--- src/rtl/instruction_sequencer.sv ---
// instruction_sequencer: host-fed instruction FIFO with per-entry repeat
// counts. It drives the accelerator's instruction input one slot per cycle
// and fills idle or stalled cycles with NOP.
//
// Ports
//   CLK          clock, rising edge
//   RST          synchronous reset, active-high
//   hostIns      instruction word to enqueue
//   hostRpt      extra issues of hostIns (issued hostRpt+1 times)
//   hostValid    host push request
//   hostReady    FIFO not full (combinational)
//   run          enables fetching of new FIFO entries
//   stall        suppresses the issue slot this cycle
//   instruction  registered word to the accelerator
//   busy         FSM is in ISSUE
//   drained      one-cycle pulse on ISSUE->IDLE
//   count        FIFO occupancy, 0..2**FA
module instruction_sequencer #(
   parameter int unsigned depth    = 3,
   parameter int unsigned W        = 16,
   parameter int unsigned insW     = (2 > depth) ? 2 : depth,
   parameter int unsigned insD     = ((2 ** depth) > W) ? (2 ** depth) : W,
   parameter int unsigned insWidth = 4 + 2 + 2 * insW + insD,
   parameter int unsigned FA       = 4,
   parameter int unsigned RW       = 8,
   parameter logic [insWidth-1:0] NOP = '0
) (
   input  logic                CLK,
   input  logic                RST,
   input  logic [insWidth-1:0] hostIns,
   input  logic [RW-1:0]       hostRpt,
   input  logic                hostValid,
   output logic                hostReady,
   input  logic                run,
   input  logic                stall,
   output logic [insWidth-1:0] instruction,
   output logic                busy,
   output logic                drained,
   output logic [FA:0]         count
);

   localparam int unsigned entW = RW + insWidth;
   localparam int unsigned cap  = 2 ** FA;
   localparam logic [FA:0] fullCount = (FA + 1)'(cap);

   typedef enum logic {
      IDLE,
      ISSUE
   } stateT;

   // FIFO storage and pointers
   logic [entW-1:0]     mem [0:cap-1];
   logic [FA-1:0]       wrPtr;
   logic [FA-1:0]       rdPtr;
   logic [entW-1:0]     headEnt;
   logic [insWidth-1:0] headIns;
   logic [RW-1:0]       headRpt;
   logic                push;
   logic                pop;

   // FSM state and issue context
   stateT               state;
   stateT               stateNxt;
   logic [insWidth-1:0] curIns;
   logic [insWidth-1:0] curInsNxt;
   logic [RW-1:0]       rem;
   logic [RW-1:0]       remNxt;
   logic                slot;
   logic                drainedNxt;
   logic [insWidth-1:0] instructionNxt;
   logic                haveEntry;

   assign hostReady = (count != fullCount);
   assign push      = hostValid && hostReady;
   assign headEnt   = mem[rdPtr];
   assign headIns   = headEnt[insWidth-1:0];
   assign headRpt   = headEnt[entW-1 -: RW];
   assign busy      = (state == ISSUE);
   // Pre-edge occupancy: a word pushed this cycle is not poppable until next.
   assign haveEntry = run && (count != '0);

   // FIFO payload write; contents need no reset since count gates reads
   always_ff @(posedge CLK) begin
      if (push) begin
         mem[wrPtr] <= {hostRpt, hostIns};
      end
   end

   // FIFO pointers and occupancy
   always_ff @(posedge CLK) begin
      if (RST) begin
         wrPtr <= '0;
         rdPtr <= '0;
         count <= '0;
      end else begin
         if (push) begin
            wrPtr <= wrPtr + FA'(1);
         end
         if (pop) begin
            rdPtr <= rdPtr + FA'(1);
         end
         if (push && !pop) begin
            count <= count + (FA + 1)'(1);
         end else if (pop && !push) begin
            count <= count - (FA + 1)'(1);
         end
      end
   end

   // State register and registered outputs
   always_ff @(posedge CLK) begin
      if (RST) begin
         state       <= IDLE;
         curIns      <= NOP;
         rem         <= '0;
         instruction <= NOP;
         drained     <= 1'b0;
      end else begin
         state       <= stateNxt;
         curIns      <= curInsNxt;
         rem         <= remNxt;
         instruction <= instructionNxt;
         drained     <= drainedNxt;
      end
   end

   // Next-state: fetch in IDLE, count down repeats in ISSUE, chain entries
   always_comb begin
      stateNxt   = state;
      curInsNxt  = curIns;
      remNxt     = rem;
      pop        = 1'b0;
      slot       = 1'b0;
      drainedNxt = 1'b0;
      case (state)
         IDLE: begin
            if (haveEntry) begin
               pop       = 1'b1;
               curInsNxt = headIns;
               remNxt    = headRpt;
               stateNxt  = ISSUE;
            end
         end
         ISSUE: begin
            if (!stall) begin
               slot = 1'b1;
               if (rem != '0) begin
                  remNxt = rem - RW'(1);
               end else if (haveEntry) begin
                  // Back-to-back load: the next cycle is already a slot.
                  pop       = 1'b1;
                  curInsNxt = headIns;
                  remNxt    = headRpt;
               end else begin
                  stateNxt   = IDLE;
                  drainedNxt = 1'b1;
               end
            end
         end
         default: begin
            stateNxt = IDLE;
         end
      endcase
      instructionNxt = slot ? curIns : NOP;
   end

endmodule
--- config.mk ---
export PLATFORM = asap7
export DESIGN_NAME = instruction_sequencer
export DESIGN_NICKNAME = d
export VERILOG_FILES = /design/src/rtl/instruction_sequencer.sv
export SDC_FILE = /design/constraint.sdc
export NUM_CORES = 1
export LEC_CHECK = 0
export ABC_AREA = 0
export BUFFER_PORTS_ARGS = -buffer_cell BUFx2_ASAP7_75t_R
export CAP_MARGIN = 20
export CORE_MARGIN = 1.5
export CORE_UTILIZATION = 40
export CORNER = WC
export CTS_CLUSTER_DIAMETER = 5
export DETAILED_ROUTE_END_ITERATION = 6
export PLACE_DENSITY = 0.61
export SYNTH_ARGS = -nofsm -noshare
export SYNTH_HDL_FRONTEND = slang
export SYNTH_SLANG_ARGS = --single-unit
--- constraint.sdc ---
# times in ps, capacitances in fF
create_clock -name CLK -period 680 [get_ports CLK]
set_clock_uncertainty 15 [all_clocks]
set_input_delay 0 -clock CLK [delete_from_list [all_inputs] [get_ports CLK]]
set_output_delay 0 -clock CLK [all_outputs]
set_load 0.5 [all_outputs]
==> impl_metrics.ini <==
[status]
status = finished clean

[clock_network]
cts-htree-levels = 3
cts_tree = done
cts-hold-fix-buffers = 202
cts_root_buf = BUFx8
cts.clk_slew.worst_paths_ps = 19
clock_sinks = 659
cts_setup_buffers = 0
clk_latency_ps = 146
numCtsBuffers = 83
clock_path_buffers = 3
post_cts_resized = 0

[power]
combPwrFrac_pct = 27.9
power_density_nw_per_um2 = 7571
sw_frac_of_total_pct = 29.05
pwr-share-seq_pct = 37.6
ir_drop_v = 0.002775
p_int_mw = 2.641
switchingPower_mw = 1.084
design_power_total_mw = 3.731
p_clk_share_pct = 34.5
power.leakage_nw = 6168

[timing]
hold_viol_final = 0
post-route-min-period_ps = 644.1
fin_crit_sh_pct = 94.72
tns_ps = 0
fmax_mhz = 1552
rsz0062_at_grt = no
slew_violations = 0
setup_viol = 0
worst_slew_margin_rel_pct = 19.17
worst_pin_slew_ps = 258.7

[yosys]
synth_top_flop_cell = DFFHQNx1
seq_area_frac_synth_pct = 43.92
postSynthCellCount = 3502
synth-seq-cells = 659
syn_nets = 3544
synth.distinct_cells = 38
synthArstFlopShare_pct = 0
synth_warnings = 1
synth_area_per_cell_um2 = 0.1249
synth_area_um2 = 437.5

[die]
die_width_um = 36.07
die-area_um2 = 1301
start_util_pct = 40.19
num_rows = 122
core_area_um2 = 1089
die_h_um = 36.07
pin_count = 77

[routing]
via_per_inst = 7.379
wl_um = 9758
drcViolationCount = 0
drt_pass1_iterations = 4
wl_per_cell_um = 2.433
drt_iter0_markers = 606
ant_nets = 0
dr_total_vias = 29600

[critical_path]
critical_path.max_fanout = 99
end_kind = register
crit_arrival_ps = 760
r2r_cells = 9
startpoint_type = register
required_ps = 796
critPathKind = reg2reg
rrSetupSlack_ps = 36
r2r-end = rem[5]

[layout]
antenna_cells = 0
fin_area_um2 = 492.7
post-route-util_pct = 45.26
nNetsFinal = 3679
final_common_cell = DFFHQNx1
drive_gt1_share_pct = 25.94
layout_common_cells = DFFHQNx1 (655), NOR2x1 (612), AO21x1 (569), INVx1 (346), BUFx2 (309)
area_delta_synth_final_pct = 12.63

[global_routing]
busiest_layer = M2
track_usage_pct = 8.737
grt.overflow.total = 0
grt_pass1_vias = 25440
grt_max_degree = 100
m3_usage_pct = 17.37
globalRoutem4Util_pct = 1.565
grt_use_m2_pct = 22.20
grt_pass1_wl_um = 14570

[placement]
dp_hpwl_um = 5564
dpl_cell_area_um2 = 435.1
io_buffers = 76
gp_congestion = 0.5462

[min_path]
hold_class = in2reg
min_path_cells = 6
hold_start = hostRpt[1]
min_to = mem[4][29]

[run]
drv_cap = 0
-- power by group through the flow --
| stage | clock network [mW] | registers (mW) | logic [mW] |
|---|---|---|---|
| 4_1_cts | 1.30 | 1.40 | 1.04 |
| 2_1_floorplan | 0 | 1.40 | 0.957 |
| 3_3_place_gp | 0 | 1.43 | 1.00 |
| 6_report | 1.29 | 1.40 | 1.04 |
| 5_1_grt | 1.33 | 1.41 | 1.09 |
| 3_5_place_dp | 0 | 1.43 | 1.01 |
-- how the worst max path moves through the flow --
stage | startpoint | to | slack (ps) | cells after the start
2_1_floorplan | rem[0] | count[4] | 129 | 10
4_1_cts | register | rem[5] | 60 | 9
5_1_grt | register | rem[5] | 27 | 9
3_3_place_gp | register | curIns[6] | 110 | 8
3_5_place_dp | rem[1] | rem[2] | 110 | 7
6_report | register | rem[5] | 36 | 9
-- final cells by class --
class	instances	area, µm²
repair buffers	375	30.69
flip-flops and latches	659	192.3
inverters	353	15.62
clock inverters	49	11.77
fillers	5359	595.9
clock buffers	104	31.14
multi-input cells	2165	202.3
well taps	306	8.923
-- cell families after synthesis --
| logic type | synth area share [%] |
|---|---|
| and+or+nand+nor | 24.30 |
| AOI/OAI and AO/OA | 21.57 |
| buffers and inverters | 9.831 |
| DFF | 43.92 |
| xor gates and xnor gates | 0.3333 |
| adders and majority gates | 0.04666 |
-- critical path: stages, from the launching register on --
cell	delay [ps]
DFFHQNx3	136
BUFx6f	92
OA211x2	106
OR4x1	58
AND4x1	44
AO32x1	55
NAND2x1	18
BUFx2	29
AOI21x1	13
BUFx2	33
-- routing by layer --
metal	up-vias	wire length [µm]	part of all wire (%)
M2	16430	4296	44
M5	0	151	1.5
M7	-	0	0
M1	11730	-	-
M3	1278	4593	47
M6	0	0	0
M4	167	717	7.3
-- synth_stat cells (6+ instances only) --
library cell / instances / area (µm²)
OA211x2: 304 / 35.46
AO21x2: 34 / 3.470
AO21x1: 569 / 49.78
INVx1: 350 / 15.31
NOR2x1: 612 / 53.54
AND2x4: 8 / 1.166
NAND2x1: 276 / 24.14
OAI21x1: 15 / 1.750
AND3x1: 78 / 6.823
OR4x1: 6 / 0.6124
BUFx2: 189 / 13.78
BUFx6f: 15 / 2.187
AND2x2: 34 / 2.974
OA21x2: 20 / 2.041
DFFHQNx1: 659 / 192.2
AND4x1: 8 / 0.8165
OR3x1: 164 / 14.35
BUFx3: 113 / 9.885
-- per-stage QoR --
step	setup WS [ps]	instances	hold slack, ps
final	35.87	4011	12.27
after global routing	26.93	4011	4.257
after CTS	60.20	4011	2.204
after detailed placement	110.0	3656	39.54
after global placement	110.1	3656	39.19
after floorplan	129.1	3502	-2.278
-- registers in the layout, indices dropped and copies added, names as in the netlist, named ones only --
signal and flops:
mem 576, wrPtr 4, drained 1, instruction 28, rdPtr 4, count 5, busy 1, curIns 28
rem 8
Power figures use the tool's default switching activity.
